File: src/rtl/mlfpga_pkg.sv
// Shared scaler/collector constants.
// Default widths and row geometry.
package mlfpga_pkg;
    localparam int DATA_WIDTH  = 8;
    localparam int INDEX_WIDTH = DATA_WIDTH + 2;
    localparam int CELL_AMOUNT = 2;
    localparam int ROW_WIDTH   = DATA_WIDTH * CELL_AMOUNT;

    function automatic int cnt_width(input int cells);
        return (cells > 1) ? $clog2(cells) : 1;
    endfunction
endpackage

File: src/rtl/scaled_row_collector_if.sv
// Indexed element input plus row stream output
// of the scaled row collector.
interface scaled_row_collector_if
    import mlfpga_pkg::*;
#(
    parameter int DW = DATA_WIDTH,
    parameter int IW = INDEX_WIDTH,
    parameter int CA = CELL_AMOUNT
) ();
    logic [IW-1:0]    input_index;
    logic [DW-1:0]    input_value;
    logic             input_enable;
    logic [DW*CA-1:0] output_data;
    logic             output_valid;
    logic             output_ready;
    logic             overflow;
    logic             index_error;

    modport slave (
        input  input_index,
        input  input_value,
        input  input_enable,
        input  output_ready,
        output output_data,
        output output_valid,
        output overflow,
        output index_error
    );

    modport master (
        output input_index,
        output input_value,
        output input_enable,
        output output_ready,
        input  output_data,
        input  output_valid,
        input  overflow,
        input  index_error
    );
endinterface

File: src/rtl/scaled_row_collector_row_bank.sv
// One row register with per-lane writes
// and a full flag (set wins over clear).
module row_bank
    import mlfpga_pkg::*;
#(
    parameter int DW = DATA_WIDTH,
    parameter int CA = CELL_AMOUNT
) (
    input  logic             clk,
    input  logic             rst,
    input  logic [CA-1:0]    lane_we_i,
    input  logic [DW-1:0]    data_i,
    input  logic             set_i,
    input  logic             clr_i,
    output logic [DW*CA-1:0] row_o,
    output logic             full_o
);
    logic [DW*CA-1:0] row_q, row_d;
    logic             full_q, full_d;

    always_comb begin
        row_d = row_q;
        for (int l = 0; l < CA; l++) begin
            if (lane_we_i[l]) row_d[l*DW +: DW] = data_i;
        end
        full_d = full_q;
        if (set_i)      full_d = 1'b1;
        else if (clr_i) full_d = 1'b0;
    end

    always_ff @(posedge clk) begin
        if (rst) begin
            row_q  <= '0;
            full_q <= 1'b0;
        end else begin
            row_q  <= row_d;
            full_q <= full_d;
        end
    end

    assign row_o  = row_q;
    assign full_o = full_q;
endmodule

File: src/rtl/scaled_row_collector.sv
// Packs CELL_AMOUNT scaled values per row into two
// ping-pong banks and streams full rows out.
module scaled_row_collector
    import mlfpga_pkg::*;
#(
    parameter int DW = DATA_WIDTH,
    parameter int IW = INDEX_WIDTH,
    parameter int CA = CELL_AMOUNT
) (
    input logic clk,
    input logic rst,
    scaled_row_collector_if.slave bus
);
    localparam int CW = cnt_width(CA);
    localparam int RW = DW * CA;

    logic [CW-1:0] cnt_q, cnt_d;
    logic          wr_bank_q, wr_bank_d;
    logic          rd_bank_q, rd_bank_d;
    logic          overflow_q, overflow_d;
    logic          index_error_q, index_error_d;

    logic [1:0]    full;
    logic [RW-1:0] row [2];
    logic [CA-1:0] lane_we;
    logic [1:0]    set, clr;
    logic          valid, hs, accept, last;

    always_comb begin
        valid  = full[rd_bank_q];
        hs     = valid & bus.output_ready;
        // A bank being drained this cycle may be refilled in the same cycle
        accept = bus.input_enable &
                 (!full[wr_bank_q] |
                  (hs & (wr_bank_q == rd_bank_q)));
        last   = (cnt_q == CW'(CA - 1));

        lane_we = '0;
        if (accept) lane_we[cnt_q] = 1'b1;

        set = '0;
        clr = '0;
        set[wr_bank_q] = accept & last;
        clr[rd_bank_q] = hs;

        cnt_d         = cnt_q;
        wr_bank_d     = wr_bank_q;
        rd_bank_d     = rd_bank_q ^ hs;
        overflow_d    = overflow_q;
        index_error_d = index_error_q;

        if (accept) begin
            if (bus.input_index != IW'(cnt_q)) index_error_d = 1'b1;
            if (last) begin
                cnt_d     = '0;
                wr_bank_d = ~wr_bank_q;
            end else begin
                cnt_d = cnt_q + 1'b1;
            end
        end else if (bus.input_enable) begin
            overflow_d = 1'b1;
        end
    end

    always_ff @(posedge clk) begin
        if (rst) begin
            cnt_q         <= '0;
            wr_bank_q     <= 1'b0;
            rd_bank_q     <= 1'b0;
            overflow_q    <= 1'b0;
            index_error_q <= 1'b0;
        end else begin
            cnt_q         <= cnt_d;
            wr_bank_q     <= wr_bank_d;
            rd_bank_q     <= rd_bank_d;
            overflow_q    <= overflow_d;
            index_error_q <= index_error_d;
        end
    end

    for (genvar b = 0; b < 2; b++) begin : g_bank
        row_bank #(
            .DW(DW),
            .CA(CA)
        ) u_bank (
            .clk      (clk),
            .rst      (rst),
            .lane_we_i(wr_bank_q == b[0] ? lane_we : '0),
            .data_i   (bus.input_value),
            .set_i    (set[b]),
            .clr_i    (clr[b]),
            .row_o    (row[b]),
            .full_o   (full[b])
        );
    end

    assign bus.output_data  = row[rd_bank_q];
    assign bus.output_valid = valid;
    assign bus.overflow     = overflow_q;
    assign bus.index_error  = index_error_q;
endmodule

File: src/flat_wrapper.sv
// flat-port wrapper written by rule: the top's interface ports become plain ports
module scaled_row_collector_flat import mlfpga_pkg::*;
#(
    parameter int DW = DATA_WIDTH,
    parameter int IW = INDEX_WIDTH,
    parameter int CA = CELL_AMOUNT
)
  (clk, rst, bus_input_index, bus_input_value, bus_input_enable, bus_output_ready, bus_output_data, bus_output_valid, bus_overflow, bus_index_error);
  scaled_row_collector_if #(.DW(DW), .IW(IW), .CA(CA)) bus_i ();
  input logic clk;
  input logic rst;
  input wire logic [$bits(bus_i.input_index)-1:0] bus_input_index;
  input wire logic [$bits(bus_i.input_value)-1:0] bus_input_value;
  input wire logic [$bits(bus_i.input_enable)-1:0] bus_input_enable;
  input wire logic [$bits(bus_i.output_ready)-1:0] bus_output_ready;
  output wire logic [$bits(bus_i.output_data)-1:0] bus_output_data;
  output wire logic [$bits(bus_i.output_valid)-1:0] bus_output_valid;
  output wire logic [$bits(bus_i.overflow)-1:0] bus_overflow;
  output wire logic [$bits(bus_i.index_error)-1:0] bus_index_error;
  assign bus_i.input_index = bus_input_index;
  assign bus_i.input_value = bus_input_value;
  assign bus_i.input_enable = bus_input_enable;
  assign bus_i.output_ready = bus_output_ready;
  assign bus_output_data = bus_i.output_data;
  assign bus_output_valid = bus_i.output_valid;
  assign bus_overflow = bus_i.overflow;
  assign bus_index_error = bus_i.index_error;
  scaled_row_collector #(.DW(DW), .IW(IW), .CA(CA)) u_core (.clk(clk), .rst(rst), .bus(bus_i));
endmodule
File: config.mk
export PLATFORM = asap7
export DESIGN_NAME = scaled_row_collector_flat
export DESIGN_NICKNAME = d
export VERILOG_FILES = /design/src/rtl/mlfpga_pkg.sv /design/src/rtl/scaled_row_collector_if.sv /design/src/rtl/scaled_row_collector_row_bank.sv /design/src/rtl/scaled_row_collector.sv /design/src/flat_wrapper.sv
export SDC_FILE = /design/constraint.sdc
export NUM_CORES = 1
export LEC_CHECK = 0
export BUFFER_PORTS_ARGS = -buffer_cell BUFx2_ASAP7_75t_R
export CAP_MARGIN = 10
export CORE_MARGIN = 1.2
export CORE_UTILIZATION = 62
export CORNER = TC
export CTS_BUF_LIST = BUFx4_ASAP7_75t_R BUFx8_ASAP7_75t_R
export DETAILED_ROUTE_END_ITERATION = 7
export GPL_ROUTABILITY_DRIVEN = 0
export PLACE_DENSITY = 0.89
export SLEW_MARGIN = 20
export SYNTH_ARGS = -nofsm -noshare
export SYNTH_HDL_FRONTEND = slang
export SYNTH_SLANG_ARGS = --single-unit
File: constraint.sdc
# times in ps, capacitances in fF
create_clock -name clk -period 509 [get_ports clk]
set_input_delay 127.25 -clock clk [delete_from_list [all_inputs] [get_ports clk]]
set_output_delay 127.25 -clock clk [all_outputs]
set_load 1 [all_outputs]
File: asap7_excerpts/config.mk
# Some lines of asap7/config.mk
# The design's config.mk overrides what is set with ?=.
export DONT_USE_CELLS          = *x1p*_ASAP7* *xp*_ASAP7*
export DONT_USE_CELLS          += SDF* ICG*
export IO_PLACER_H             ?= M4
export IO_PLACER_V             ?= M5
export PLACE_DENSITY ?= 0.60
export MIN_ROUTING_LAYER       ?= M2
export MIN_CLK_ROUTING_LAYER   ?= M4
export MAX_ROUTING_LAYER       ?= M7
File: asap7_excerpts/tech.lef
# Some lines of asap7/lef/asap7_tech_1x_201209.lef
LAYER M2
  TYPE ROUTING ;
  DIRECTION HORIZONTAL ;
  WIDTH 0.018 ;
  PITCH 0.045 0.036 ;
END M2
LAYER M3
  TYPE ROUTING ;
  DIRECTION VERTICAL ;
  PITCH 0.036 ;
  WIDTH 0.018 ;
END M3
LAYER M4
  TYPE ROUTING ;
  DIRECTION HORIZONTAL ;
  PITCH 0.048 ;
  WIDTH 0.024 ;
END M4
LAYER M5
  TYPE ROUTING ;
  DIRECTION VERTICAL ;
  PITCH 0.048 ;
  WIDTH 0.024 ;
END M5
LAYER M6
  TYPE ROUTING ;
  DIRECTION HORIZONTAL ;
  PITCH 0.064 ;
  WIDTH 0.032 ;
END M6
LAYER M7
  TYPE ROUTING ;
  DIRECTION VERTICAL ;
  PITCH 0.064 ;
  WIDTH 0.032 ;
  TYPE ROUTING ;
  DIRECTION VERTICAL ;
END M7
# Some lines of asap7/lef/asap7sc7p5t_28_R_1x_220121a.lef
SITE asap7sc7p5t
  CLASS CORE ;
  SIZE 0.054 BY 0.270 ;
END asap7sc7p5t
File: asap7_excerpts/setRC.tcl
# Some lines of asap7/setRC.tcl
# Resistance in kohm and capacitance in fF, per um of wire. Final timing uses extracted values instead.
set_layer_rc -layer M2 -resistance 4.62311E-02 -capacitance 1.84542E-01
set_layer_rc -layer M3 -resistance 3.63251E-02 -capacitance 1.53955E-01
set_layer_rc -layer M4 -resistance 2.03083E-02 -capacitance 1.89434E-01
set_layer_rc -layer M5 -resistance 1.93005E-02 -capacitance 1.71593E-01
set_layer_rc -layer M6 -resistance 1.18619E-02 -capacitance 1.76146E-01
set_layer_rc -layer M7 -resistance 1.25311E-02 -capacitance 1.47030E-01
set_wire_rc -signal -resistance 3.23151E-02 -capacitance 1.73323E-01
set_wire_rc -clock -resistance 5.13971E-02 -capacitance 1.44549E-01
File: asap7_excerpts/cells.lib
/* Parts of the Liberty data used for synthesis and timing (excerpt, values as in the source). It
   holds, for a selection of cell families, the type with the most instances after synthesis of the
   first run. Some cells of the worst setup path after synthesis of the first run are included.
   Delay tables are given for some arcs of that path, cut to the rows and columns near its slews and
   loads. Of an arc's conditions, only those that set its delay on the path are kept. Further tables
   are examples, with their first few index points only. All files have the units and conditions of
   the first. Other cells, attributes and tables are omitted. */
/* asap7/lib/NLDM/asap7sc7p5t_INVBUF_RVT_TT_nldm_220122.lib.gz */
library (asap7sc7p5t_INVBUF_RVT_TT_nldm_211120) {
  delay_model : table_lookup;
  capacitive_load_unit (1,ff);
  leakage_power_unit : "1pW";
  time_unit : "1ps";
  voltage_unit : "1V";
  nom_temperature : 25;
  nom_voltage : 0.7;
  operating_conditions (PVT_0P7V_25C) {
    process : 1;
    temperature : 25;
    voltage : 0.7;
  }
  lu_table_template (delay_template_7x7_x1) {
    variable_1 : input_net_transition;
    variable_2 : total_output_net_capacitance;
  }
  cell (BUFx2_ASAP7_75t_R) {
    area : 0.0729;
    pin (Y) {
      direction : output;
      function : "A";
      max_capacitance : 92.16;
      timing () {
        related_pin : "A";
        timing_sense : positive_unate;
        timing_type : combinational;
        cell_fall (delay_template_7x7_x1) {
          index_1 ("10, 20, 40");
          index_2 ("2.88, 5.76, 11.52");
          values ( \
            "23.2247, 28.4881, 38.1668", \
            "26.8191, 32.0155, 41.7962", \
            "33.4216, 38.7057, 48.4234" \
          );
        }
      }
    }
    pin (A) {
      direction : input;
      capacitance : 0.534279;
    }
  }
}
/* asap7/lib/NLDM/asap7sc7p5t_OA_RVT_TT_nldm_211120.lib.gz */
library (asap7sc7p5t_OA_RVT_TT_nldm_211120) {
  lu_table_template (delay_template_7x7_x1) {
    variable_1 : input_net_transition;
    variable_2 : total_output_net_capacitance;
  }
  power_lut_template (power_template_7x7_x1) {
    variable_1 : input_transition_time;
    variable_2 : total_output_net_capacitance;
  }
  cell (OA211x2_ASAP7_75t_R) {
    area : 0.11664;
    leakage_power () {
      value : 158.446;
    }
    pin (Y) {
      direction : output;
      function : "(A1 * B * C) + (A2 * B * C)";
      max_capacitance : 92.16;
      internal_power () {
        related_pin : "C";
        when : "(!A1 * A2 * B)";
        rise_power (power_template_7x7_x1) {
          index_1 ("5, 10, 20");
          index_2 ("1.44, 2.88, 5.76");
          values ( \
            "0.182451, 0.188444, 0.196101", \
            "0.18054, 0.186668, 0.194851", \
            "0.179179, 0.184837, 0.192528" \
          );
        }
      }
    }
    pin (A1) {
      direction : input;
      capacitance : 0.488092;
    }
    pin (A2) {
      direction : input;
      capacitance : 0.516908;
    }
    pin (B) {
      direction : input;
      capacitance : 0.393812;
    }
    pin (C) {
      direction : input;
      capacitance : 0.404454;
    }
  }
  cell (OA21x2_ASAP7_75t_R) {
    area : 0.10206;
    pin (Y) {
      direction : output;
      function : "(A1 * B) + (A2 * B)";
      max_capacitance : 92.16;
      timing () {
        related_pin : "B";
        timing_sense : positive_unate;
        timing_type : combinational;
        when : "(A1 * !A2)";
        cell_rise (delay_template_7x7_x1) {
          index_1 ("10, 20");
          index_2 ("1.44, 2.88");
          values ( \
            "22.9436, 26.6196", \
            "25.2324, 28.9025" \
          );
        }
      }
    }
    pin (A1) {
      direction : input;
      capacitance : 0.554684;
    }
    pin (A2) {
      direction : input;
      capacitance : 0.584891;
    }
    pin (B) {
      direction : input;
      capacitance : 0.572654;
    }
  }
}
/* asap7/lib/NLDM/asap7sc7p5t_SEQ_RVT_TT_nldm_220123.lib */
library (asap7sc7p5t_SEQ_RVT_TT_nldm_220123) {
  lu_table_template (delay_template_7x7) {
    variable_1 : input_net_transition;
    variable_2 : total_output_net_capacitance;
  }
  power_lut_template (passive_power_template_7x1) {
    variable_1 : input_transition_time;
  }
  cell (DFFHQNx1_ASAP7_75t_R) {
    area : 0.2916;
    leakage_power () {
      value : 229.737;
    }
    pin (QN) {
      direction : output;
      function : "IQN";
      max_capacitance : 46.08;
      timing () {
        related_pin : "CLK";
        timing_sense : non_unate;
        timing_type : rising_edge;
        cell_fall (delay_template_7x7) {
          index_1 ("5, 10");
          index_2 ("2.88, 5.76, 11.52");
          values ( \
            "58.9449, 71.3712, 92.0028", \
            "60.6831, 73.1098, 93.7363" \
          );
        }
      }
    }
    pin (CLK) {
      direction : input;
      capacitance : 0.474736;
      internal_power () {
        when : "(!D * !QN)";
        fall_power (passive_power_template_7x1) {
          index_1 ("5, 10, 20");
          values ( \
            "0.573837, 0.570405, 0.564506" \
          );
        }
      }
    }
    pin (D) {
      direction : input;
      capacitance : 0.558822;
    }
    ff (IQN,IQNN) {
      clocked_on : "CLK";
      next_state : "!D";
    }
  }
}
/* asap7/lib/NLDM/asap7sc7p5t_SIMPLE_RVT_TT_nldm_211120.lib.gz */
library (asap7sc7p5t_SIMPLE_RVT_TT_nldm_211120) {
  lu_table_template (delay_template_7x7_x1) {
    variable_1 : input_net_transition;
    variable_2 : total_output_net_capacitance;
  }
  cell (NAND2x1_ASAP7_75t_R) {
    area : 0.08748;
    leakage_power () {
      value : 91.2355;
    }
    pin (Y) {
      direction : output;
      function : "(!A) + (!B)";
      max_capacitance : 46.08;
      timing () {
        related_pin : "A";
        timing_sense : negative_unate;
        timing_type : combinational;
        cell_rise (delay_template_7x7_x1) {
          index_1 ("10, 20, 40");
          index_2 ("0.72, 1.44");
          values ( \
            "12.0925, 15.154", \
            "15.7507, 18.7545", \
            "21.3315, 25.3203" \
          );
        }
      }
    }
    pin (A) {
      direction : input;
      capacitance : 0.990183;
    }
    pin (B) {
      direction : input;
      capacitance : 0.990331;
    }
  }
}
Use of the excerpt's cells after synthesis of the first run
{"cell": "DFFHQNx1", "n": 39, "total_area_um2": 11.372}
{"cell": "NAND2x1", "n": 37, "total_area_um2": 3.237}
{"cell": "OA211x2", "n": 33, "total_area_um2": 3.849}
{"cell": "OA21x2", "n": 21, "total_area_um2": 2.143}
{"cell": "BUFx2", "n": 9, "total_area_um2": 0.656}
{"cell": "other types (18)", "n": 72, "total_area_um2": 6.211}
{"cell": "all cells", "n": 211, "total_area_um2": 27.469}

Worst setup path after synthesis of the first run, arc by arc
Ideal clock, no wire load.
{"block": "synth_path_start", "path_type": "register to output", "launch_clk_at_ps": 0.0}
{"cell": "DFFHQNx1", "arc": "CLK -> QN", "edge_in_out": "rise -> fall", "in_slew_ps": 0.0, "output_load_fF": 2.94, "cell_delay_ps": 57.4, "out_arrival_ps": 57.4}
{"cell": "BUFx6f", "arc": "A -> Y", "edge_in_out": "fall -> fall", "in_slew_ps": 35.3, "output_load_fF": 7.78, "cell_delay_ps": 29.5, "out_arrival_ps": 87.0}
{"cell": "BUFx2", "arc": "A -> Y", "edge_in_out": "fall -> fall", "in_slew_ps": 14.3, "output_load_fF": 9.54, "cell_delay_ps": 36.4, "out_arrival_ps": 123.4}
{"cell": "NAND2x1", "arc": "A -> Y", "edge_in_out": "fall -> rise", "in_slew_ps": 36.0, "output_load_fF": 0.57, "cell_delay_ps": 19.4, "out_arrival_ps": 142.8}
{"cell": "OA21x2", "arc": "B -> Y", "edge_in_out": "rise -> rise", "in_slew_ps": 18.9, "output_load_fF": 1.00, "cell_delay_ps": 23.9, "out_arrival_ps": 166.6}
{"block": "synth_capture", "arrival_ps": 166.6, "required_time_ps": 381.8, "setup_slack_ps": 215.1}

==> load_flow_metrics.sql, run 1 <==
INSERT INTO impl_metrics (metric_group, metric, value, unit) VALUES
('critical_path', 'crit_path_cell_trace', 'BUFx3, NAND2x1, OA21x2, BUFx2', ''),
('final_layout', 'num-fill-cells', '227', ''),
('critical_path', 'worst_r2r_endpoint', 'u_core.g_bank[0].u_bank.row_o[12]', ''),
('place', 'place.port_buffers', '40', ''),
('timing', 'worst-slew-pin-transition', '201', 'ps'),
('synthesis', 'synth-compound-area-share', '28.3', '%'),
('synthesis', 'async_reset_ff_share', '0', '%'),
('global_routing', 'first_global_vias', '1893', ''),
('synthesis', 'netlist_instances', '211', ''),
('timing', 'timing.setup.tns', '0', 'ps'),
('clocking', 'worst_case_clock_buffer_depth', '2', ''),
('synthesis', 'synth_nets', '233', ''),
('routing', 'wl_per_cell', '1.61', 'µm'),
('timing', 'fin_skew', '3.25', 'ps'),
('critical_path', 'crit-reg2reg-launch', 'u_core.rd_bank_q', ''),
('synthesis', 'synth.distinct_cells', '23', ''),
('floorplanning', 'die_height', '9.06', 'µm'),
('final_layout', 'antennaDiodeCount', '0', ''),
('routing', 'wirelength', '471', 'µm'),
('global_routing', 'grt_start_max_net_pins', '40', ''),
('critical_path', 'cp_data_required_time', '382', 'ps'),
('clocking', 'tritoncts_buffers', '5', ''),
('hold_path', 'worst_hold_path.num_cells', '1', ''),
('floorplanning', 'placeableCoreArea', '42.7', 'µm²'),
('synthesis', 'yosys.cell_count.top_type', 'DFFHQNx1_ASAP7_75t_R', ''),
('critical_path', 'endpoint_kind', 'primary output', ''),
('floorplanning', 'placement_rows', '24', ''),
('synthesis', 'synth_xor_area_share', '0.637', '%'),
('synthesis', 'syn-cell-area', '27.5', 'µm²'),
('critical_path', 'kind_of_cell_with_the_highest_combined_delay_on_the_critical_path', 'buffers and inverters', ''),
('power_and_ir_drop', 'cellPowerDensity', '6190', 'nW/µm²'),
('outcome', 'run_status', 'finished clean', ''),
('timing', 'final-max-slew-violation-count', '0', ''),
('place', 'final_hpwl_dp', '341', 'µm'),
('critical_path', 'cpPeakStageDelay', '53', 'ps'),
('global_routing', 'grt_residual_overflow', '0', ''),
('timing', 'min_period_over_period', '74.1', '%'),
('critical_path', 'cp.buffers_inverters', '2', ''),
('final_layout', 'layout.nets', '265', ''),
('synthesis', 'yosys-top-cells-count', '39 x DFFHQNx1_ASAP7_75t_R, 37 x NAND2x1_ASAP7_75t_R, 33 x OA211x2_ASAP7_75t_R', ''),
('final_layout', 'multi_input_combinational_cell_area', '13.2', 'µm²'),
('final_layout', 'ff_latch_area', '11.4', 'µm²'),
('clocking', 'cts_tree', 'built', ''),
('power_and_ir_drop', 'peakVddDrop', '1.35', 'mV'),
('critical_path', 'critical_path_peak_fanout', '39', ''),
('critical_path', 'critical_path_class', 'reg -> out', ''),
('synthesis', 'total_of_warnings_raised_by_yosys', '1', ''),
('clocking', 'cts-htree-levels', '2', ''),
('critical_path', 'worst_path_max_delay_cell', 'BUFx3_ASAP7_75t_R', ''),
('clocking', 'clock-root-buffer', 'BUFx4_ASAP7_75t_R', ''),
('floorplanning', 'initial_utilization', '64.3', '%'),
('critical_path', 'timing.reg2reg.worst_path_depth', '5', ''),
('floorplanning', 'io_pins', '41', ''),
('clocking', 'clkTransAtPathRegs', '24', 'ps'),
('timing', 'post-route-min-period', '377', 'ps'),
('synthesis', 'synth_fa_ha_area_share', '0', '%'),
('routing', 'drt_iter0_drc', '26', ''),
('synthesis', 'ys_seq_area_share', '41.4', '%'),
('final_layout', 'areaGrowthSynthToFinish', '12.2', '%'),
('synthesis', 'yosys_register_bits', '39', ''),
('routing', 'vias', '1910', ''),
('synthesis', 'synth.area.top_cells', 'DFFHQNx1_ASAP7_75t_R 41%, OA211x2_ASAP7_75t_R 14%, NAND2x1_ASAP7_75t_R 12%', ''),
('synthesis', 'synth_top_cell_area_share', '41.4', '%'),
('hold_path', 'hold_class', 'reg -> reg', ''),
('final_layout', 'final_core_utilization', '72.2', '%'),
('synthesis', 'postSynthAreaPerCell', '0.130', 'µm²'),
('clocking', 'post_cts_resize_count', '0', ''),
('floorplanning', 'die_width', '9.06', 'µm'),
('final_layout', 'post_route_cells_drive_above_1_share', '44.3', '%'),
('routing', 'drt_drc_violations_left', '0', ''),
('clocking', 'clkSinkCount', '39', '');
==> worst max-delay path by stage <==
stage                                        endpoint  slack (ps)  cells after the start
finish                             bus_output_data[3]         132                      4
global route                       bus_output_data[3]         120                      4
CTS                                bus_output_data[3]         138                      4
detailed placement  u_core.g_bank[0].u_bank.row_o[12]         171                      5
global placement    u_core.g_bank[0].u_bank.row_o[11]         174                      5
floorplan                          bus_output_data[0]         215                      4
==> worst register-to-register path, stage by stage (launching register included) <==
cell	delay (ps)
DFFHQNx1_ASAP7_75t_R	53
BUFx3_ASAP7_75t_R	60
AOI21x1_ASAP7_75t_R	43
OR4x1_ASAP7_75t_R	93
NAND2x1_ASAP7_75t_R	31
OA211x2_ASAP7_75t_R	31
==> report_power, final <==
part | total [mW] | switching (mW) | internal [mW]
Sequential | 0.102 | 0.00402 | 0.0976
Clock | 0.0522 | 0.0318 | 0.0204
Combinational | 0.0369 | 0.0163 | 0.0205
Total | 0.191 | 0.0522 | 0.138
==> sequential cells by signal, indices dropped and copies added, names as in the netlist <==
register,count
u_core.rd_bank_q,1
u_core.wr_bank_q,1
u_core.cnt_q,1
u_core.bus.index_error,1
u_core.g_bank.u_bank.row_o,32
u_core.g_bank.u_bank.full_o,2
u_core.bus.overflow,1
==> per-layer routing <==
layer | routed length [µm] | vias to the layer above
M6 | 0 | 0
M4 | 52 | 35
M1 | - | 784
M7 | 0 | -
M5 | 38 | 0
M2 | 165 | 979
M3 | 215 | 112
==> layout make-up <==
class	instances	area share, %
clock buffers	5	1.66
clock inverters	3	0.757
inverters	25	3.60
multi-input cells	131	42.8
flip-flops and latches	39	36.9
well taps	48	4.54
repair buffers	41	9.74
==> placed cells by master, fill, tap and decap left out <==
cell type,count
INVx3_ASAP7_75t_R,1
OA211x2_ASAP7_75t_R,33
OAI21x1_ASAP7_75t_R,1
BUFx3_ASAP7_75t_R,1
AND4x1_ASAP7_75t_R,1
XNOR2x1_ASAP7_75t_R,1
AND2x2_ASAP7_75t_R,2
AO21x1_ASAP7_75t_R,11
INVx5_ASAP7_75t_R,1
DFFHQNx1_ASAP7_75t_R,39
OR3x1_ASAP7_75t_R,10
OA21x2_ASAP7_75t_R,21
AND3x1_ASAP7_75t_R,2
INVx2_ASAP7_75t_R,2
BUFx2_ASAP7_75t_R,40
OR4x1_ASAP7_75t_R,5
AO31x2_ASAP7_75t_R,1
NOR2x1_ASAP7_75t_R,1
AOI21x1_ASAP7_75t_R,3
NAND2x1_ASAP7_75t_R,37
AO32x1_ASAP7_75t_R,1
BUFx4_ASAP7_75t_R,5
INVx1_ASAP7_75t_R,24
OR2x2_ASAP7_75t_R,1
==> stage by stage <==
step | area (µm²) | cells | hold WS (ps) | setup WS (ps)
floorplan | 27.5 | 211 | 51.0 | 215
global placement | 30.1 | 284 | 53.1 | 174
detailed placement | 30.1 | 284 | 53.3 | 171
CTS | 30.8 | 292 | 52.9 | 138
global route | 30.8 | 292 | 54.4 | 120
finish | 30.8 | 292 | 52.8 | 132
==> cells by family (layout without fill, tap and decap cells) <==
kind of cell | count (synthesis) | in the layout
xor+xnor | 1 | 1
buf+inv | 41 | 74
flops | 39 | 39
simple gates | 59 | 59
compound gates | 71 | 71
No activity file was read; power rests on OpenSTA's default activity.
==> run 2, diff against run 1 <==
- ABC_AREA: unset -> 1
- CORE_UTILIZATION: 62 -> 53
- PLACE_DENSITY: 0.89 -> 0.79
- clock period: 509 -> 318 ps (I/O delays scaled with it)
==> load_flow_metrics.sql, run 2 <==
INSERT INTO impl_metrics (metric_group, metric, value, unit) VALUES
('timing', 'slew-limit-headroom', '50.4', '%'),
('timing', 'timing.setup.tns', '0', 'ps'),
('critical_path', 'cpPeakStageDelay', '63', 'ps'),
('place', 'detailed_place.area', '39.1', 'µm²'),
('critical_path', 'critical_path_class', 'reg -> out', ''),
('critical_path', 'worst_path_max_delay_cell', 'DFFHQNx2_ASAP7_75t_R', ''),
('routing', 'drt_drc_violations_left', '0', ''),
('synthesis', 'syn-cell-area', '35.5', 'µm²'),
('routing', 'routed-wl-m4', '37', 'µm'),
('place', 'place.port_buffers', '40', ''),
('critical_path', 'critical_path_peak_fanout', '32', ''),
('global_routing', 'm2_use_gr', '14.8', '%'),
('timing', 'min_period_over_period', '94.7', '%'),
('timing', 'fmax', '3.32', 'GHz'),
('job', 'drv_cap', '0', ''),
('timing', 'fin_skew', '2.92', 'ps'),
('synthesis', 'yosys.cell_count.top_type', 'INVx1_ASAP7_75t_R', ''),
('synthesis', 'synth_nets', '293', ''),
('timing', 'final-max-slew-violation-count', '0', ''),
('synthesis', 'total_of_warnings_raised_by_yosys', '1', ''),
('final_layout', 'num-fill-cells', '335', ''),
('floorplanning', 'io_pins', '41', ''),
('clocking', 'cts.hold.buffers_added', '0', ''),
('synthesis', 'yosys-top-cells-count', '43 x INVx1_ASAP7_75t_R, 39 x DFFHQNx1_ASAP7_75t_R, 37 x AOI21x1_ASAP7_75t_R', ''),
('clocking', 'tritoncts_buffers', '5', ''),
('clocking', 'clkTransAtPathRegs', '23', 'ps'),
('critical_path', 'cp_data_required_time', '239', 'ps'),
('critical_path', 'critPathLaunch', 'u_core.rd_bank_q', ''),
('global_routing', 'grt_residual_overflow', '0', ''),
('synthesis', 'synth_top_cell_area_share', '32.0', '%'),
('hold_path', 'hold_class', 'in -> reg', ''),
('floorplanning', 'initial_utilization', '56.0', '%'),
('critical_path', 'crit-reg2reg-launch', 'u_core.rd_bank_q', ''),
('power_and_ir_drop', 'peakVddDrop', '1.95', 'mV'),
('synthesis', 'async_reset_ff_share', '0', '%'),
('synthesis', 'netlist_instances', '271', ''),
('synthesis', 'synth_top_cell_by_area', 'DFFHQNx1_ASAP7_75t_R', ''),
('routing', 'vias', '2301', ''),
('critical_path', 'timing.critical_path.arrival', '222', 'ps'),
('routing', 'm2_length', '228', 'µm'),
('critical_path', 'crit_path_cell_trace', 'BUFx10, NOR2x1, AO21x1, BUFx2', ''),
('final_layout', 'final_cell_area', '40.1', 'µm²'),
('final_layout', 'most-common-layout-cells', '42 x INVx1_ASAP7_75t_R, 40 x BUFx2_ASAP7_75t_R, 37 x AOI21x1_ASAP7_75t_R, 37 x DFFHQNx1_ASAP7_75t_R, 34 x OAI21x1_ASAP7_75t_R', ''),
('clocking', 'clkSinkCount', '39', ''),
('synthesis', 'yosys_register_bits', '39', ''),
('routing', 'route.detailed.vias_per_inst', '6.30', ''),
('timing', 'finalSetupViolCount', '0', ''),
('critical_path', 'worst_r2r_endpoint', 'u_core.g_bank[1].u_bank.row_o[8]', ''),
('critical_path', 'timing.reg2reg.setup_slack', '36', 'ps'),
('final_layout', 'layout.nets', '328', ''),
('global_routing', 'grt_start_max_net_pins', '34', ''),
('global_routing', 'grt_use_m3', '12.6', '%'),
('critical_path', 'timing.reg2reg.worst_path_depth', '9', ''),
('floorplanning', 'die_width', '10.6', 'µm'),
('global_routing', 'grt_util_all_layers', '6.69', '%'),
('final_layout', 'post_route_cells_drive_above_1_share', '23.8', '%'),
('power_and_ir_drop', 'total_leakage_power', '33.8', 'nW'),
('synthesis', 'synth.area.top_cells', 'DFFHQNx1_ASAP7_75t_R 32%, NAND3x1_ASAP7_75t_R 14%, AOI21x1_ASAP7_75t_R 12%', ''),
('floorplanning', 'placeableCoreArea', '63.4', 'µm²'),
('routing', 'drt_iter0_drc', '32', ''),
('synthesis', 'synth.distinct_cells', '24', ''),
('final_layout', 'antennaDiodeCount', '0', ''),
('timing', 'final_hold_viol_count', '0', ''),
('floorplanning', 'fp.dieArea', '112', 'µm²'),
('routing', 'wl_m3', '281', 'µm'),
('global_routing', 'first_global_vias', '2224', ''),
('timing', 'worst-slew-pin-transition', '159', 'ps'),
('place', 'final_hpwl_dp', '426', 'µm'),
('outcome', 'run_status', 'finished clean', ''),
('floorplanning', 'die_height', '10.6', 'µm'),
('routing', 'drt_first_pass_iters', '4', ''),
('synthesis', 'postSynthAreaPerCell', '0.131', 'µm²'),
('routing', 'wl_per_cell', '1.59', 'µm'),
('global_routing', 'grt_most_used_layer', 'M2', ''),
('final_layout', 'areaGrowthSynthToFinish', '12.8', '%'),
('power_and_ir_drop', 'cellPowerDensity', '7980', 'nW/µm²'),
('place', 'placed_cells_incl_taps', '356', ''),
('critical_path', 'setup.worst_path.end', 'bus_output_data[6]', ''),
('timing', 'post-route-min-period', '301', 'ps'),
('synthesis', 'ys_seq_area_share', '32.0', '%'),
('global_routing', 'grt_first_pass_wirelength', '970', 'µm'),
('clocking', 'worst_case_clock_buffer_depth', '2', ''),
('clocking', 'clock-root-buffer', 'BUFx4_ASAP7_75t_R', ''),
('floorplanning', 'placement_rows', '29', ''),
('final_layout', 'largest_register_ffs', '32', ''),
('timing', 'grt_setup_unrepaired', 'no', ''),
('final_layout', 'layout_commonest_cell', 'INVx1_ASAP7_75t_R', ''),
('final_layout', 'finalNonFillerCells', '365', ''),
('critical_path', 'critical_path.startpoint_type', 'flop', ''),
('hold_path', 'holdCritStartpoint', 'rst', ''),
('global_routing', 'groute.layer.m4.usage', '2.09', '%'),
('clocking', 'clock_latency', '55', 'ps'),
('routing', 'postRouteAntennaNets', '0', ''),
('final_layout', 'final_core_utilization', '63.2', '%'),
('routing', 'wirelength', '582', 'µm'),
('critical_path', 'endpoint_kind', 'primary output', ''),
('clocking', 'cts-htree-levels', '2', ''),
('clocking', 'cts_tree', 'built', ''),
('synthesis', 'primary_ff_master_synth', 'DFFHQNx1_ASAP7_75t_R', '');
run 2: where the power goes:
group	internal [mW]	switching (mW)	leakage [nW]	total, mW
clock	0.0411	0.0487	0.964	0.0897
sequential	0.153	0.00302	8.73	0.156
combinational	0.0250	0.0489	24.1	0.0739
total	0.219	0.101	33.8	0.320
run 2: critical path: cells and delay by family (launching register included):
kind | cells | cell delay, ps
AOI/OAI and AO/OA | 1 | 24
buffers and inverters | 2 | 53
and+or+nand+nor | 1 | 19
DFF | 1 | 63
run 2: routing by layer:
| layer | part of all wire, % | up-vias |
|---|---|---|
| M4 | 6.4 | 28 |
| M6 | 0 | 0 |
| M3 | 48 | 84 |
| M2 | 39 | 1242 |
| M5 | 6.0 | 0 |
| M1 | - | 947 |
| M7 | 0 | - |
run 2: logic make-up (layout without fill, tap and decap cells):
kind of cell / Yosys count / after routing / synth area share (%)
flip-flops: 39 / 39 / 32.0
AND/OR/NAND/NOR: 70 / 70 / 26.5
AO/OA/AOI/OAI: 94 / 94 / 29.1
XOR/XNOR: 2 / 2 / 0.943
buffers and inverters: 66 / 102 / 11.4
run 2: final cells by class:
type / instances / area [µm²] / share of cell area (%)
clock buffer: 6 / 0.685 / 1.71
clock inverter: 2 / 0.131 / 0.327
inverter: 44 / 1.98 / 4.95
multi-input combinational: 166 / 20.1 / 50.2
sequential: 39 / 11.4 / 28.4
tap: 58 / 1.69 / 4.22
timing repair buffer: 50 / 4.08 / 10.2
run 2: timing repair:
action	4_1_cts	5_1_grt
setup buffers	1	0
hold endpoints to repair	0	0
setup endpoints to repair	16	0
resized for setup	2	0
run 2: metrics by stage:
step           setup slack (ps)  hold WS (ps)  power (mW)
6_report                   16.8          32.5       0.320
4_1_cts                    18.3          31.4       0.322
3_3_place_gp               42.9          53.3       0.236
2_1_floorplan              56.0          51.9       0.222
3_5_place_dp               42.3          53.8       0.236
5_1_grt                    10.8          31.0       0.330
run 2: worst min-delay path by stage:
stage | end | slack (ps) | cells past startpoint
floorplan | u_core.bus.index_error | 52 | 1
finish | u_core.g_bank[1].u_bank.full_o | 32 | 2
detailed placement | u_core.bus.index_error | 54 | 1
global route | u_core.g_bank[1].u_bank.full_o | 31 | 2
global placement | u_core.bus.index_error | 53 | 1
CTS | u_core.g_bank[1].u_bank.full_o | 31 | 2
==> run 3, diff against run 2 <==
- SYNTH_HIERARCHICAL: unset -> 1
- SYNTH_MINIMUM_KEEP_SIZE: unset -> 0
==> load_flow_metrics.sql, run 3 <==
INSERT INTO impl_metrics (metric_group, metric, value, unit) VALUES
('outcome', 'run_status', 'finished clean', ''),
('floorplanning', 'placeableCoreArea', '62.6', 'µm²'),
('global_routing', 'first_global_vias', '2195', ''),
('power_and_ir_drop', 'comb_power_share', '24.7', '%'),
('routing', 'wl_m3', '284', 'µm'),
('critical_path', 'critPathLaunch', 'u_core/rd_bank_q', ''),
('critical_path', 'timing.critical_path.arrival', '352', 'ps'),
('routing', 'wl_per_cell', '1.47', 'µm'),
('timing', 'worst-slew-pin-transition', '71.4', 'ps'),
('timing', 'layout_setup_ws', '9.00', 'ps'),
('critical_path', 'crit-reg2reg-launch', 'u_core/rd_bank_q', ''),
('critical_path', 'timing.reg2reg.worst_path_depth', '9', ''),
('place', 'final_hpwl_dp', '443', 'µm'),
('critical_path', 'crit_path_frequent_cell', 'BUFx3_ASAP7_75t_R', ''),
('synthesis', 'yosys_register_bits', '39', ''),
('routing', 'topRoutingLayerUsed', 'M5', ''),
('power_and_ir_drop', 'peakVddDrop', '2.38', 'mV'),
('timing', 'grt_setup_unrepaired', 'no', ''),
('routing', 'wirelength', '564', 'µm'),
('floorplanning', 'placement_rows', '29', ''),
('final_layout', 'areaGrowthSynthToFinish', '14.6', '%'),
('synthesis', 'yosys.cell_count.top_type', 'NOR2x1_ASAP7_75t_R', ''),
('critical_path', 'crit_path_cell_trace', 'BUFx3, XOR2x1, INVx1, NAND2x1, AOI21x1, AND3x1, BUFx3, OAI21x1, NOR2x2', ''),
('place', 'place.port_buffers', '40', ''),
('critical_path', 'setup.worst_path.end', 'u_core/g_bank[1].u_bank/row_o[13]', ''),
('floorplanning', 'io_pins', '41', ''),
('global_routing', 'grt_first_pass_wirelength', '950', 'µm'),
('power_and_ir_drop', 'power_switching_share', '29.9', '%'),
('routing', 'routed-wl-m4', '43', 'µm'),
('critical_path', 'cpPeakStageDelay', '69', 'ps'),
('timing', 'final-max-slew-violation-count', '0', ''),
('routing', 'drt_first_pass_iters', '3', ''),
('critical_path', 'cp_data_required_time', '361', 'ps'),
('timing', 'slew-limit-headroom', '77.7', '%'),
('timing', 'fmax', '3.24', 'GHz'),
('clocking', 'tritoncts_buffers', '5', ''),
('power_and_ir_drop', 'total_leakage_power', '38.3', 'nW'),
('critical_path', 'endpoint_kind', 'flop', ''),
('synthesis', 'synth_nets', '296', ''),
('synthesis', 'synth_top_cell_area_share', '32.8', '%'),
('final_layout', 'antennaDiodeCount', '0', ''),
('synthesis', 'syn-cell-area', '34.7', 'µm²'),
('synthesis', 'postSynthAreaPerCell', '0.126', 'µm²'),
('critical_path', 'worst_path_max_delay_cell', 'DFFHQNx1_ASAP7_75t_R', ''),
('timing', 'finalSetupViolCount', '0', ''),
('routing', 'postRouteAntennaNets', '0', ''),
('clocking', 'worst_case_clock_buffer_depth', '2', ''),
('routing', 'drt_iter0_drc', '10', ''),
('critical_path', 'critical_path.startpoint_type', 'flop', ''),
('clocking', 'clock-root-buffer', 'BUFx4_ASAP7_75t_R', ''),
('final_layout', 'most-common-layout-cells', '40 x BUFx2_ASAP7_75t_R, 40 x NOR2x1_ASAP7_75t_R, 39 x DFFHQNx1_ASAP7_75t_R', ''),
('floorplanning', 'die_width', '10.5', 'µm'),
('timing', 'post-route-min-period', '309', 'ps'),
('clocking', 'clock_latency', '54', 'ps'),
('global_routing', 'grt_util_all_layers', '6.78', '%'),
('final_layout', 'ff_latch_area', '11.4', 'µm²'),
('synthesis', 'synth.distinct_cells', '26', ''),
('hold_path', 'hold_class', 'reg -> reg', ''),
('global_routing', 'grt_residual_overflow', '0', ''),
('power_and_ir_drop', 'cellPowerDensity', '8290', 'nW/µm²'),
('power_and_ir_drop', 'clock_power_share', '26.0', '%'),
('critical_path', 'worst_r2r_endpoint', 'u_core/g_bank[1].u_bank/row_o[13]', ''),
('routing', 'm2_length', '205', 'µm'),
('routing', 'vias', '2176', ''),
('routing', 'route.detailed.vias_per_inst', '5.68', ''),
('timing', 'timing.setup.tns', '0', 'ps'),
('synthesis', 'synth.area.top_cells', 'DFFHQNx1_ASAP7_75t_R 33%, NOR2x2_ASAP7_75t_R 13%, OAI21x1_ASAP7_75t_R 12%', ''),
('synthesis', 'netlist_instances', '274', ''),
('global_routing', 'grt_start_max_net_pins', '18', ''),
('synthesis', 'async_reset_ff_share', '0', '%'),
('final_layout', 'multi_input_combinational_cell_area', '18.4', 'µm²'),
('floorplanning', 'die_height', '10.5', 'µm'),
('place', 'detailedPlace.worstSlack', '12.5', 'ps'),
('synthesis', 'yosys-top-cells-count', '40 x NOR2x1_ASAP7_75t_R, 39 x DFFHQNx1_ASAP7_75t_R, 36 x OAI21x1_ASAP7_75t_R', ''),
('clocking', 'clkTransAtPathRegs', '22', 'ps'),
('clocking', 'clkSinkCount', '39', ''),
('synthesis', 'ys_seq_area_share', '32.8', '%'),
('critical_path', 'timing.reg2reg.setup_slack', '9', 'ps'),
('final_layout', 'num-fill-cells', '381', ''),
('final_layout', 'post_route_cells_drive_above_1_share', '44.3', '%'),
('clocking', 'cts.hold.buffers_added', '0', ''),
('power_and_ir_drop', 'power_switching', '0.0983', 'mW'),
('floorplanning', 'initial_utilization', '55.4', '%'),
('final_layout', 'largest_register_ffs', '32', ''),
('timing', 'final_hold_viol_count', '0', ''),
('power_and_ir_drop', 'power_report.internal_total', '0.231', 'mW'),
('final_layout', 'layout.nets', '347', ''),
('routing', 'drt_drc_violations_left', '0', ''),
('clocking', 'cts-htree-levels', '2', ''),
('timing', 'min_period_over_period', '97.2', '%'),
('clocking', 'cts_tree', 'built', ''),
('critical_path', 'critical_path_class', 'reg -> reg', ''),
('synthesis', 'synth_top_cell_by_area', 'DFFHQNx1_ASAP7_75t_R', ''),
('floorplanning', 'fp.dieArea', '110', 'µm²'),
('power_and_ir_drop', 'p_seq_share', '49.3', '%'),
('synthesis', 'total_of_warnings_raised_by_yosys', '35', ''),
('synthesis', 'primary_ff_master_synth', 'DFFHQNx1_ASAP7_75t_R', ''),
('timing', 'fin_skew', '2.21', 'ps'),
('critical_path', 'critical_path_peak_fanout', '5', ''),
('job', 'drv_cap', '0', '');
## run 3: cell types whose count changed after synthesis, sizes merged, moves of 3 or more
| cell | change |
|---|---|
| NAND3 | -33 |
| BUF | -12 |
| AOI21 | -30 |
| AO21 | -3 |
| AND2 | +16 |
| NOR2 | +51 |
| NAND2 | +5 |
| NOR3 | -3 |
| OA21 | -3 |
| INV | +12 |
## run 3: power groups by stage
stage | Clock (mW) | Sequential [mW] | Combinational (mW)
6_report | 0.0857 | 0.162 | 0.0812
5_1_grt | 0.0904 | 0.163 | 0.0861
4_1_cts | 0.0864 | 0.162 | 0.0818
3_5_place_dp | 0 | 0.168 | 0.0816
3_3_place_gp | 0 | 0.168 | 0.0810
2_1_floorplan | 0 | 0.168 | 0.0635
## run 3: worst max-delay path, delay by kind of cell, from the launching register on
kind / cells / cell delay (ps)
buffers and inverters: 3 / 78
XOR/XNOR: 1 / 27
AND/OR/NAND/NOR: 3 / 75
AO/OA/AOI/OAI: 2 / 47
flip-flops: 1 / 69
## run 3: metrics by stage
stage / std cells / instance area [µm²] / hold WS [ps] / util, % / power [mW]
2_1_floorplan: 274 / 34.7 / 51.0 / - / 0.231
3_3_place_gp: 375 / 38.9 / 53.7 / 62.1 / 0.249
5_1_grt: 383 / 39.7 / 55.5 / 63.5 / 0.339
6_report: 383 / 39.7 / 54.4 / 63.5 / 0.329
4_1_cts: 382 / 39.6 / 54.5 / 63.3 / 0.331
3_5_place_dp: 375 / 38.9 / 54.1 / 62.1 / 0.250
## run 3: logic make-up after synthesis
group	synth area share [%]
AO/OA/AOI/OAI	19.1
XOR/XNOR	0.968
buffers and inverters	14.2
flip-flops	32.8
AND/OR/NAND/NOR	32.9
## run 3: worst min-delay path by stage
stage / start / end / slack [ps] / cells after the start
3_5_place_dp: u_core/bus.index_error / u_core/bus.index_error / 54 / 1
4_1_cts: u_core/bus.index_error / u_core/bus.index_error / 55 / 1
5_1_grt: bus_input_value[0] / u_core/g_bank[1].u_bank/row_o[0] / 56 / 3
3_3_place_gp: u_core/bus.index_error / u_core/bus.index_error / 54 / 1
6_report: u_core/bus.index_error / u_core/bus.index_error / 54 / 1
2_1_floorplan: u_core/bus.index_error / u_core/bus.index_error / 51 / 1
## run 3: area by class of cell
type                            count  area share [%]
Timing Repair Buffer               54            10.5
Inverter                           56            8.48
Multi-Input combinational cell    169            46.3
Tap cell                           58            4.26
Sequential cell                    39            28.6
Clock buffer                        6            1.73
Clock inverter                      1           0.147
## run 3: what timing repair did
action,CTS,global route
endpoints found under the setup margin,0,16
hold endpoints to repair,0,0
setup buffers,0,1
resized for setup,0,1
## run 3: per-layer routing
metal  GRT usage (%)  up-vias
M5              2.92        0
M2              13.5     1134
M3              14.2       91
M6                 0        0
M7                 0        -
M4              2.30       30
M1                 -      921
